==> src/rtl/cpu_pkg.sv <==
// cpu_pkg: shared RV32I opcodes, ALU codes and sequencer state type
package cpu_pkg;
  localparam logic [6:0] OPCODE_LOAD   = 7'b0000011;
  localparam logic [6:0] OPCODE_STORE  = 7'b0100011;
  localparam logic [6:0] OPCODE_OP_IMM = 7'b0010011;
  localparam logic [6:0] OPCODE_OP     = 7'b0110011;
  localparam logic [6:0] OPCODE_LUI    = 7'b0110111;
  localparam logic [6:0] OPCODE_SYSTEM = 7'b1110011;
  localparam logic [2:0] INSTR_ADD   = 3'b000;
  localparam logic [2:0] INSTR_ADDI  = 3'b000;
  localparam logic [24:0] INSTR_ECALL = 25'd0;
  localparam logic [3:0] ALU_ADD   = 4'h0;
  localparam logic [3:0] ALU_PASSB = 4'hF;
  typedef enum logic [2:0] {FETCH, DECODE, EXEC, MEM, WB, HALT, TRAP} seq_state_t;
endpackage

==> src/rtl/instr_decode.sv <==
// instr_decode: combinational classifier for the supported RV32I subset
module instr_decode
  import cpu_pkg::*;
(
  input  logic [6:0]  opcode,
  input  logic [2:0]  func3,
  input  logic [24:0] upper,
  output logic        isLoad,
  output logic        isStore,
  output logic        isAddi,
  output logic        isAdd,
  output logic        isLui,
  output logic        isEcall,
  output logic        isIllegal
);
  always_comb begin
    isLoad    = opcode == OPCODE_LOAD;
    isStore   = opcode == OPCODE_STORE;
    isAddi    = opcode == OPCODE_OP_IMM && func3 == INSTR_ADDI;
    isAdd     = opcode == OPCODE_OP && func3 == INSTR_ADD;
    isLui     = opcode == OPCODE_LUI;
    isEcall   = opcode == OPCODE_SYSTEM && upper == INSTR_ECALL;
    isIllegal = !(isLoad || isStore || isAddi || isAdd || isLui || isEcall);
  end
endmodule

==> src/rtl/multicycle_sequencer.sv <==
// multicycle_sequencer: FETCH/DECODE/EXEC/MEM/WB control FSM with halt, trap and retire counter
module multicycle_sequencer
  import cpu_pkg::*;
#(
  parameter int WORD = 32
) (
  input  logic            clk,
  input  logic            rst_n,
  input  logic [WORD-1:0] instr,
  input  logic            imemReady,
  input  logic            dmemReady,
  output logic            imemReq,
  output logic            irWrite,
  output logic            dmemReq,
  output logic            dmemWe,
  output logic            regWrite,
  output logic            pcWrite,
  output logic            aluSrcImm,
  output logic            wbSelMem,
  output logic [3:0]      ALUControl,
  output logic            halted,
  output logic            illegal,
  output logic [WORD-1:0] instret
);
  seq_state_t      r_state;
  logic [6:0]      r_opcode;
  logic [2:0]      r_func3;
  logic [24:0]     r_upper;
  logic [WORD-1:0] r_instret;
  logic w_load, w_store, w_addi, w_add, w_lui, w_ecall, w_illegal, w_alu_phase;
  instr_decode u_decode (
    .opcode(r_opcode), .func3(r_func3), .upper(r_upper),
    .isLoad(w_load), .isStore(w_store), .isAddi(w_addi), .isAdd(w_add),
    .isLui(w_lui), .isEcall(w_ecall), .isIllegal(w_illegal)
  );
  always_ff @(posedge clk or negedge rst_n)
    if (!rst_n) begin
      r_state   <= FETCH;
      r_opcode  <= '0;
      r_func3   <= '0;
      r_upper   <= '0;
      r_instret <= '0;
    end else
      case (r_state)
        FETCH:
          if (imemReady) begin
            r_state  <= DECODE;
            r_opcode <= instr[6:0];
            r_func3  <= instr[14:12];
            r_upper  <= instr[31:7];
          end
        DECODE: r_state <= w_illegal ? TRAP : w_ecall ? HALT : EXEC;
        EXEC:   r_state <= (w_load || w_store) ? MEM : WB;
        MEM:
          if (dmemReady) begin
            r_state <= w_store ? FETCH : WB;
            if (w_store) r_instret <= r_instret + WORD'(1);
          end
        WB: begin
          r_state   <= FETCH;
          r_instret <= r_instret + WORD'(1);
        end
        default: r_state <= r_state;
      endcase
  // rst_n gating keeps the fetch side quiet while reset holds the FSM in FETCH
  assign w_alu_phase = r_state inside {DECODE, EXEC, MEM, WB};
  assign imemReq     = rst_n && r_state == FETCH;
  assign irWrite     = imemReq && imemReady;
  assign dmemReq     = r_state == MEM;
  assign dmemWe      = dmemReq && w_store;
  assign regWrite    = r_state == WB;
  assign wbSelMem    = regWrite && w_load;
  assign pcWrite     = regWrite || (dmemWe && dmemReady);
  assign aluSrcImm   = w_alu_phase && (w_load || w_store || w_addi || w_lui);
  assign ALUControl  = (w_alu_phase && w_lui) ? ALU_PASSB : ALU_ADD;
  assign halted      = r_state == HALT;
  assign illegal     = r_state == TRAP;
  assign instret     = r_instret;
endmodule

==> config.mk <==
export PLATFORM = ihp-sg13g2
export DESIGN_NAME = multicycle_sequencer
export DESIGN_NICKNAME = d
export VERILOG_FILES = /design/src/rtl/cpu_pkg.sv /design/src/rtl/instr_decode.sv /design/src/rtl/multicycle_sequencer.sv
export SDC_FILE = /design/constraint.sdc
export NUM_CORES = 1
export LEC_CHECK = 0
export ABC_AREA = 1
export BUFFER_PORTS_ARGS = -buffer_cell sg13g2_buf_2
export CORE_MARGIN = 22
export CORE_UTILIZATION = 48
export DETAILED_ROUTE_END_ITERATION = 8
export MAX_ROUTING_LAYER = Metal4
export PLACE_DENSITY_LB_ADDON = 0.1
export SLEW_MARGIN = 30
export SYNTH_ARGS = -nofsm -noshare
export SYNTH_HDL_FRONTEND = slang
export SYNTH_SLANG_ARGS = --single-unit
==> constraint.sdc <==
create_clock -name clk -period 1.7 [get_ports clk]
set_clock_uncertainty 0.2 [all_clocks]
set_input_delay 0.17 -clock clk [delete_from_list [all_inputs] [get_ports clk]]
set_output_delay 0.17 -clock clk [all_outputs]
set_load 0.01 [all_outputs]
==> results of run 1 <==
logic make-up (layout without fill, tap and decap cells):
| group | count (synthesis) | after routing |
|---|---|---|
| DFF | 67 | 67 |
| and+or+nand+nor | 120 | 120 |
| muxes | 20 | 20 |
| xor gates and xnor gates | 20 | 20 |
| AOI/OAI and AO/OA | 29 | 29 |
| buffers and inverters | 50 | 260 |
layout by cell type, fill, tap and decap left out, drive strengths merged, types with 2 or more instances in the layout:
cell         synthesis  layout
dlygate4sd3          0      34
inv                 42      55
nor3                15      15
mux2                20      20
nor2                28      28
a21oi               21      21
dfrbpq              67      67
nand3               17      17
nand4               10      10
xnor2               15      15
a22oi                4       4
and2                 3       3
xor2                 5       5
nor4                 6       6
buf                  8     171
nand2b               2       2
o21ai                3       3
nor2b               13      13
nand2               25      25
metal layers:
| metal | track usage [%] | vias to the layer above | wire length (µm) |
|---|---|---|---|
| Metal5 | - | - | 0 |
| Metal4 | 0.197 | 0 | 155 |
| Metal3 | 10.3 | 29 | 4660 |
| Metal2 | 18.6 | 1145 | 6730 |
| Metal1 | - | 1476 | - |
final cells by class:
class / instances / area [µm²] / share of cell area [%]
clock inverters: 13 / 70.8 / 0.894
inverters: 42 / 241 / 3.05
multi-input cells: 189 / 2060 / 26.0
repair buffers: 186 / 1840 / 23.3
flip-flops and latches: 67 / 3290 / 41.6
clock buffers: 19 / 406 / 5.14
worst register-to-register path: stages (launching register included):
cell and delay (ns):
dfrbpq_2 0.22, inv_4 0.04, nor3_2 0.12, nand4_1 0.17, nand2_2 0.07, nand4_1 0.14
nor3_2 0.10, nand3_1 0.14, inv_2 0.06, nand2_2 0.06, nor3_2 0.10, nand3_1 0.13
xnor2_1 0.11
what timing repair did:
action	CTS	global route
gates resized for setup	8	17
hold endpoints to repair	41	0
setup buffers	13	13
setup endpoints to repair	9	27
pin swaps	1	12
hold buffers	34	0
registers in the layout, summed over array words and instances, names as in the netlist:
signal	count
instret	32
r_upper	23
r_opcode	7
r_func3	2
r_state	3
Yosys cell counts, types with 2 or more instances:
cell type	n	area (µm²)
xnor2_1	15	218
dfrbpq_1	67	3280
buf_1	8	58.1
o21ai_1	3	27.2
nand4_1	10	109
nand2_1	22	160
nor2_2	2	21.8
nor2_1	26	189
nor3_2	3	49.0
a21oi_1	21	191
nor3_1	12	109
nor2b_1	13	118
xor2_1	5	72.6
a22oi_1	4	43.4
mux2_1	20	363
nor4_1	6	65.3
inv_2	2	14.5
nand2_2	3	32.7
inv_1	39	212
and2_1	3	27.2
nand3_1	17	154
through the flow:
step / power [W] / hold WS (ns) / setup slack, ns / util, % / TNS (ns)
floorplan: 0.00207 / 0.0670 / -0.261 / - / -0.868
global placement: 0.00212 / 0.0652 / -0.0112 / 58.4 / -0.0387
detailed placement: 0.00212 / 0.0661 / -0.0515 / 58.4 / -0.257
CTS: 0.00337 / 0.0268 / -0.0431 / 68.6 / -0.145
global route: 0.00345 / 0.0797 / -0.234 / 69.5 / -2.34
finish: 0.00334 / 0.0748 / -0.0764 / 69.5 / -0.344
worst paths after layout:
check / end / cells after the start
min in group asynchronous: instret[23] / 3
worst min-delay path: instret[31] / 1
worst max-delay path: instret[27] / 12
max in group asynchronous: r_upper[3] / 5
worst min register to register: instret[31] / 1
worst max register to register: instret[27] / 12
power by group through the flow:
stage / clock (W) / sequential (W) / combinational (W)
finish: 0.00119 / 0.00205 / 0.000104
detailed placement: 0 / 0.00207 / 0.0000561
floorplan: 0 / 0.00207 / 0.000000603
global route: 0.00129 / 0.00205 / 0.000111
CTS: 0.00122 / 0.00205 / 0.000104
global placement: 0 / 0.00207 / 0.0000553
==> reports/qor.yml, run 1 <==
ir_drop_mv: 8.24
dp.cells: 430
grt_pass1_wl_um: 18400
vias_per_cell: 5.14
h-tree-depth: 4
initial_core_util_pct: 49.0
clock_sinks: 67
critical_path_arrival_ns: 1.79
firstDrtPassIters: 4
cp_common_cell: "nor3_2"
setup_viol: 8
finalHoldViolations: 0
clk-insertion-delay-late_ns: 0.33
p_clk_share_pct: 35.6
synth.distinct_cells: 26
tritoncts: "done"
fin_crit_sh_pct: 104
wl_per_cell_um: 22.4
r2r_slack_ns: -0.08
slowest_stage: "dfrbpq_2"
drv_fanout: 1
rsz0062_at_grt: "yes"
ys_ff_latch: 67
power_density_nw_per_um2: 422
antenna_found_initial: 0
worstHoldPathType: "flip-flop to flip-flop"
reg2reg_from: "r_state[0]"
row_count: 28
area_growth_pct: 41.9
first_iter_violations: 128
min-delay-start: "instret[31]"
clk_pin_slew_worst_paths_ns: 0.03
status: "finished, violations left"
syn_inst: 306
power.switching_w: 0.000484
fill_cells: 541
p_int_w: 0.00286
min_period_ns: 1.78
antennaDiodeCount: 0
worstMarginPinSlew_ns: 0.241
muxShareOfSynthArea_pct: 6.51
drv_cap: 0
vias: 2650
dieArea_um2: 23000
syn_nets: 342
syn_avg_cell_area_um2: 18.2
place_hpwl_um: 8710
yosys.area_share.simple_pct: 19.2
antenna_left: 0
yosysSeqAreaShare_pct: 58.9
timing.final.ws_setup_ns: -0.0764
worstPathMaxFanout: 5
ios: 82
max_stage_delay_ns: 0.22
wirelength_um: 11500
taps: 0
drv_slew: 0
final_cells: 516
io_buffers: 81
crit_path_start: "r_state[0]"
crit_required_ns: 1.71
p_seq_share_pct: 61.3
switching_share_pct: 14.5
cts_buffers: 17
violations: "max-fanout violations, negative setup slack"
synth_flop_cell: "dfrbpq_1"
synth_comb_area_leader: "simple AND/OR/NAND/NOR gates"
die_y_um: 152
clockBufferDepth: 2
root_buffer: "buf_4"
crit_chain: "inv_4 -> nor3_2 -> nand4_1 -> nand2_2 -> nand4_1 -> nor3_2 -> nand3_1 -> inv_2 -> nand2_2 -> nor3_2 -> nand3_1 -> xnor2_1"
place_congestion: 0.630
synth_compound_area_share_pct: 4.94
endpoint_kind: "flip-flop"
fin_nets: 539
cp-start-kind: "flip-flop"
p_leak_nw: 275
yosys_warnings: 1
synthXorXnorAreaFrac_pct: 5.21
design_area_um2: 7910
placed_cell_area_um2: 6640
grt_max_degree: 17
syn_area_um2: 5580
max_freq_mhz: 563
globalRouteOverflowTotal: 0
slew_headroom_pct: 90.4
p_comb_share_pct: 3.1
core_um2: 11400
chipWidth_um: 152
critPathTopFamily: "simple AND/OR/NAND/NOR gates"
drive_gt1_share_pct: 27.3
path_class: "flip-flop to flip-flop"
crit_buf_inv: 2
globalRouteTotalUtil_pct: 9.78
grt_pass1_vias: 2871
drc_errors: 0
No activity file was read; power rests on OpenSTA's default activity.
==> run 2: changes to the inputs <==
Settings changed: SYNTH_HIERARCHICAL set to 1.
==> run 2 against run 1 <==
Effect of this change: critical endpoint is now instret[17]; setup slack gained 0.0078 ns; the flow still finishes with violations (max-fanout violations, negative setup slack); sequential share of layout area grew 0.11 points; register-to-register slack is essentially flat; die area grew 0.81%; count of clock-buffer cells in the layout shrank 2; total power grew 1.2%; maximum frequency grew 0.44%; sequential power grew 3%; critical path depth grew 1; cell count shrank 2.7%; utilization shrank 0.72 points; clock power is essentially flat.
==> reports/qor.yml, run 2 <==
status: "finished, violations left"
violations: "max-fanout violations, negative setup slack"
vias_per_cell: 5.03  # -2.1%
p_comb_share_pct: 3.0  # about the same
holdWs_ns: 0.0169  # -0.0578 ns
crit_chain: "inv_2 -> nand3_1 -> nor2_2 -> nand2_2 -> nor2_2 -> nand3_1 -> nand2_2 -> nand4_1 -> nor3_2 -> nand3_1 -> buf_1 -> nor3_2 -> xor2_1"
largest_reg_flops: 32  # unchanged
slowest_stage: "dfrbpq_1"
p_seq_share_pct: 62.3  # +1.0 points
reg2reg_from: "r_opcode[3]"
finalHoldViolations: 0  # unchanged
initial_core_util_pct: 49.3  # +0.34 points
power_density_nw_per_um2: 430  # +1.8%
r2r_slack_ns: -0.07  # about the same
yosys_warnings: 4  # +3
drv_cap: 0  # unchanged
syn_area_um2: 5640  # +1.1%
drive_gt1_share_pct: 27.1  # -0.23 points
grt_pass1_vias: 2758  # -3.9%
antenna_found_initial: 0  # unchanged
critical_path_depth: 13  # +1
drc_errors: 0  # unchanged
worstMarginPinSlew_ns: 0.225  # -0.0158 ns
drv_fanout: 1  # unchanged
final_common_cell: "buf_2"
wirelength_um: 10800  # -6.0%
worstHoldPathType: "input port to async pin"
firstDrtPassIters: 4  # unchanged
p_int_w: 0.00290  # +1.6%
ir_drop_mv: 4.18  # -49%
globalRouteOverflowTotal: 0  # unchanged
grt_pass1_wl_um: 17100  # -7.3%
wl_metal2_um: 6210  # -7.7%
area_growth_pct: 39.5
power.switching_w: 0.000479  # -1.1%
tns_ns: -0.415  # -0.0715 ns
cp_common_cell: "nand3_1"
layout_common_cells: "buf_2 (90), dfrbpq_1 (67), buf_1 (52), inv_1 (37), nor2_1 (37)"
endpoint: "instret[17]"
taps: 0  # unchanged
crit_path_start: "r_opcode[3]"
p_clk_share_pct: 34.7  # -0.9 points
r2r-end: "instret[17]"
clk-insertion-delay-late_ns: 0.33  # about the same
place_hpwl_um: 8140  # -6.6%
syn_nets: 339  # -0.88%
dp.cells: 421  # -2.1%
top_layer: "Metal4"
critPathTopFamily: "simple AND/OR/NAND/NOR gates"
cp-start-kind: "flip-flop"
tritoncts: "done"
die_y_um: 152  # +0.40%
first_iter_violations: 119  # -7.0%
endpoint_kind: "flip-flop"
clock_sinks: 67  # unchanged
chipWidth_um: 152  # +0.40%
dieArea_um2: 23200  # +0.81%
critical_path_arrival_ns: 1.78  # about the same
vias: 2525  # -4.7%
max_stage_delay_ns: 0.18  # -0.04 ns
core_um2: 11400  # +0.45%
rsz0062_at_grt: "yes"
fin_crit_sh_pct: 104  # -0.46 points
syn_inst: 303  # -0.98%
crit_required_ns: 1.71  # about the same
regArea_um2: 3280  # -0.33%
timing.final.ws_setup_ns: -0.0686  # +0.00776 ns
max_freq_mhz: 565  # +0.44%
dr_wl_metal4_um: 112  # -28%
switching_share_pct: 14.1  # -0.32 points
path_class: "flip-flop to flip-flop"
antenna_left: 0  # unchanged
drv_slew: 0  # unchanged
r2r_cells: 13  # +1
metal3_length_um: 4530  # -2.8%
syn_avg_cell_area_um2: 18.6  # +2.1%
multi_input_area_um2: 2180  # +5.6%
p_leak_nw: 280  # +1.8%
crit_buf_inv: 2  # unchanged
row_count: 28  # unchanged
clockBufferDepth: 2  # unchanged
globalRouteTotalUtil_pct: 9.08  # -0.70 points
slew_headroom_pct: 91.0  # +0.63 points
clk_pin_slew_worst_paths_ns: 0.03  # about the same
h-tree-depth: 4  # unchanged
worstPathMaxFanout: 5  # unchanged
io_buffers: 81  # unchanged
cts_buffers: 17  # unchanged
wl_per_cell_um: 21.6  # -3.4%
min_period_ns: 1.77  # -0.00776 ns
antennaDiodeCount: 0  # unchanged
final_cells: 502  # -2.7%
ios: 82  # unchanged
fin_nets: 527  # -2.2%
place_congestion: 0.630  # about the same
setup_viol: 12  # +4
fill_cells: 543  # +0.37%
root_buffer: "buf_4"
grt_max_degree: 17  # unchanged
-- run 2: cell count changes in the layout (fill, tap and decap cells not counted), moves of 8 or more --
cell,previous run,this run
a21oi_1,21,12
buf_1,61,52
inv_1,52,37
mux2_1,20,32
nand2_1,16,34
nand4_1,10,2
nor2_1,22,37
-- run 2: per-stage QoR --
stage / worst slack (ns) / util (%) / total power (W) / instance area [µm²]
CTS: -0.0495 / 67.8 / 0.00341 / 7750
global placement: 0.00290 / 58.3 / 0.00218 / 6660
floorplan: -0.114 / - / 0.00213 / 5650
detailed placement: -0.0452 / 58.3 / 0.00218 / 6660
finish: -0.0686 / 68.8 / 0.00338 / 7870
global route: -0.203 / 68.8 / 0.00348 / 7870
-- run 2: final cells by class --
| type | count | share of cell area (%) |
|---|---|---|
| Timing Repair Buffer | 176 | 22.3 |
| Sequential cell | 67 | 41.7 |
| Inverter | 30 | 2.40 |
| Clock inverter | 13 | 0.899 |
| Multi-Input combinational cell | 199 | 27.7 |
| Clock buffer | 17 | 4.98 |
-- run 2: how the worst min path moves through the flow --
stage | endpoint | startpoint | slack (ns) | cells after the start
global placement | instret[31] | instret[31] | 0.08 | 1
global route | instret[30] | rst_n | 0.006 | 2
floorplan | instret[0] | rst_n | 0.07 | 0
detailed placement | instret[31] | instret[31] | 0.07 | 1
finish | r_state[0] | rst_n | 0.02 | 2
CTS | r_opcode[2] | rst_n | 0.004 | 2
-- run 2: power groups by stage --
stage                     Sequential, W  Clock (W)  Combinational, W
after floorplan                 0.00213          0       0.000000379
after global placement          0.00213          0         0.0000525
after detailed placement        0.00213          0         0.0000535
after CTS                       0.00211    0.00120         0.0000991
after global routing            0.00211    0.00126          0.000108
final                           0.00211    0.00117          0.000101
-- run 2: per-layer routing --
layer	global-route usage, %	vias to the layer above
Metal1	-	1433
Metal3	10.0	20
Metal4	0	0
Metal2	16.9	1072
Metal5	-	-
-- run 2: timing repair --
item / 4_1_cts / 5_1_grt
hold buffers: 33 / 0
hold endpoints to repair: 35 / 0
pin swaps: 2 / 10
setup endpoints to repair: 9 / 26
resized for setup: 2 / 18
setup buffers: 13 / 12
==> run 3: changes to the inputs <==
Settings changed: ABC_AREA 1 to 0.
==> run 3 against run 2 <==
Effect of this change: largest power group unchanged; setup slack better by 0.061 ns; critical endpoint is now pcWrite; cell area fell by 0.51%; critical path depth shrank 6; non-clock buffer count decreased by 13; clock power barely moved; first-iteration DRC count decreased by 20%; utilization decreased by 0.35 points; the run still ends with max-fanout violations, negative setup slack unresolved; via count down 3.2%; flip-flop and latch count stayed put; wire length is 1.3% lower; global-route usage fell by 0.14 points.
==> reports/qor.yml, run 3 <==
antennaDiodeCount: 0  # unchanged
largest_reg_flops: 32  # unchanged
cp_common_cell: "buf_2"
grt_util_metal4_pct: 0  # unchanged
vias_per_cell: 5.40  # +7.5%
worstHoldPathType: "flip-flop to flip-flop"
critical_path_arrival_ns: 1.34  # -0.44 ns
io_buffers: 81  # unchanged
globalRouteOverflowTotal: 0  # unchanged
firstDrtPassIters: 4  # unchanged
place_congestion: 0.642  # +1.8%
power_density_nw_per_um2: 659  # +53%
root_buffer: "buf_4"
dp.cells: 375  # -11%
tns_ns: -0.00799  # +0.408 ns
worstPathMaxFanout: 4  # -1
fill_cells: 540  # -0.55%
drv_cap: 0  # unchanged
holdWs_ns: 0.0800  # +0.0630 ns
wl_metal2_um: 6120  # -1.3%
h-tree-depth: 4  # unchanged
cts_buffers: 17  # unchanged
wirelength_um: 10700  # -1.3%
grt_max_degree: 17  # unchanged
metal3_length_um: 4390  # -3.0%
syn_avg_cell_area_um2: 21.0  # +13%
core_um2: 11400  # unchanged
ios: 82  # unchanged
yosys_warnings: 4  # unchanged
use_metal2_pct: 16.7  # -0.22 points
slew_headroom_pct: 88.8  # -2.2 points
min_period_ns: 1.71  # -0.0606 ns
crit_required_ns: 1.33  # -0.38 ns
violations: "max-fanout violations, negative setup slack"
dieArea_um2: 23200  # about the same
ir_drop_mv: 6.44  # +54%
r2r_slack_ns: 0.02  # +0.09 ns
wl_per_cell_um: 23.7  # +9.6%
area_growth_pct: 38.6
clockBufferDepth: 2  # unchanged
p_leak_nw: 285  # +1.6%
drv_fanout: 1  # unchanged
endpoint_kind: "primary output"
grt_pass1_vias: 2578  # -6.5%
top_usage_layer: "Metal2"
clk_pin_slew_worst_paths_ns: 0.03  # about the same
timing.final.ws_setup_ns: -0.00799  # +0.0606 ns
clk-insertion-delay-late_ns: 0.33  # about the same
fin_nets: 477  # -9.5%
final_cells: 452  # -10%
max_freq_mhz: 585  # +3.5%
status: "finished, violations left"
drive_gt1_share_pct: 29.9  # +2.8 points
layout_common_cells: "buf_2 (90), dfrbpq_1 (65), dlygate4sd3_1 (35), buf_1 (33), mux2_1 (32)"
fin_util_pct: 68.5  # -0.35 points
drc_errors: 0  # unchanged
first_iter_violations: 95  # -20%
dr_wl_metal4_um: 188  # +68%
max_stage_delay_ns: 0.19  # about the same
die_y_um: 152  # about the same
initial_core_util_pct: 49.4  # about the same
clock_sinks: 67  # unchanged
path_class: "flip-flop to primary output"
setup_viol: 1  # -11
finalHoldViolations: 0  # unchanged
worstMarginPinSlew_ns: 0.280  # +0.0549 ns
place_hpwl_um: 8110  # -0.39%
cp-start-kind: "flip-flop"
use_metal3_pct: 9.85  # -0.18 points
fin_crit_sh_pct: 100  # -3.6 points
vias: 2443  # -3.2%
syn_area_um2: 5650  # about the same
antenna_left: 0  # unchanged
antenna_found_initial: 0  # unchanged
slowest_stage: "dfrbpq_2"
crit_chain: "nand3b_1 -> nor4_2 -> and2_1 -> nand4_1 -> buf_2 -> nand2_2 -> buf_2"
drv_slew: 0  # unchanged
tritoncts: "done"
globalRouteTotalUtil_pct: 8.95  # -0.14 points
grt_pass1_wl_um: 16800  # -1.9%
chipWidth_um: 152  # about the same
place_ws_ns: -0.00365  # +0.0415 ns
syn_inst: 269  # -11%
rsz0062_at_grt: "yes"
final_common_cell: "buf_2"
syn_nets: 305  # -10%
taps: 0  # unchanged
row_count: 28  # unchanged
==> run 3: worst paths after layout <==
path	from	endpoint	cells past startpoint
setup / recovery	r_opcode[1]	pcWrite	7
hold / removal	instret[31]	instret[31]	1
setup reg to reg	r_opcode[1]	instret[26]	9
hold reg to reg	instret[31]	instret[31]	1
max in group asynchronous	rst_n	instret[8]	4
min in group asynchronous	rst_n	r_upper[19]	2
==> run 3: power breakdown <==
part           switching (W)  internal, W
clock               0.000444     0.000731
sequential          0.000228      0.00277
combinational       0.000395     0.000584
total                0.00107      0.00409
==> run 3: repair_timing <==
item | 4_1_cts | 5_1_grt
setup buffers | 1 | 13
setup endpoints to repair | 5 | 33
hold endpoints to repair | 38 | 0
hold buffers | 35 | 0
pin swaps | 1 | 12
resized for setup | 3 | 22
==> run 3: per-stage QoR <==
step                      total power (W)  cell area (µm²)
after global routing              0.00539             7830
after detailed placement          0.00391             6580
after CTS                         0.00515             7640
final                             0.00516             7830
after floorplan                   0.00356             5650
after global placement            0.00389             6580
==> run 3: metal layers <==
| layer | up-vias | share of wire [%] |
|---|---|---|
| Metal5 | - | 0 |
| Metal4 | 0 | 1.8 |
| Metal3 | 34 | 41 |
| Metal2 | 1055 | 57 |
| Metal1 | 1354 | - |
==> run 3: worst max-delay path: cells and delay by family (launching register included) <==
family        cells  cell delay [ns]
flops             1             0.19
buf+inv           2             0.21
simple gates      5             0.61
==> run 3: cell type report <==
class | instances | area [µm²] | area share (%)
inverter | 10 | 54.4 | 0.695
clock buffer | 17 | 392 | 5.01
clock inverter | 13 | 70.8 | 0.904
multi-input combinational | 182 | 2310 | 29.5
sequential | 67 | 3290 | 42.0
timing repair buffer | 163 | 1720 | 22.0
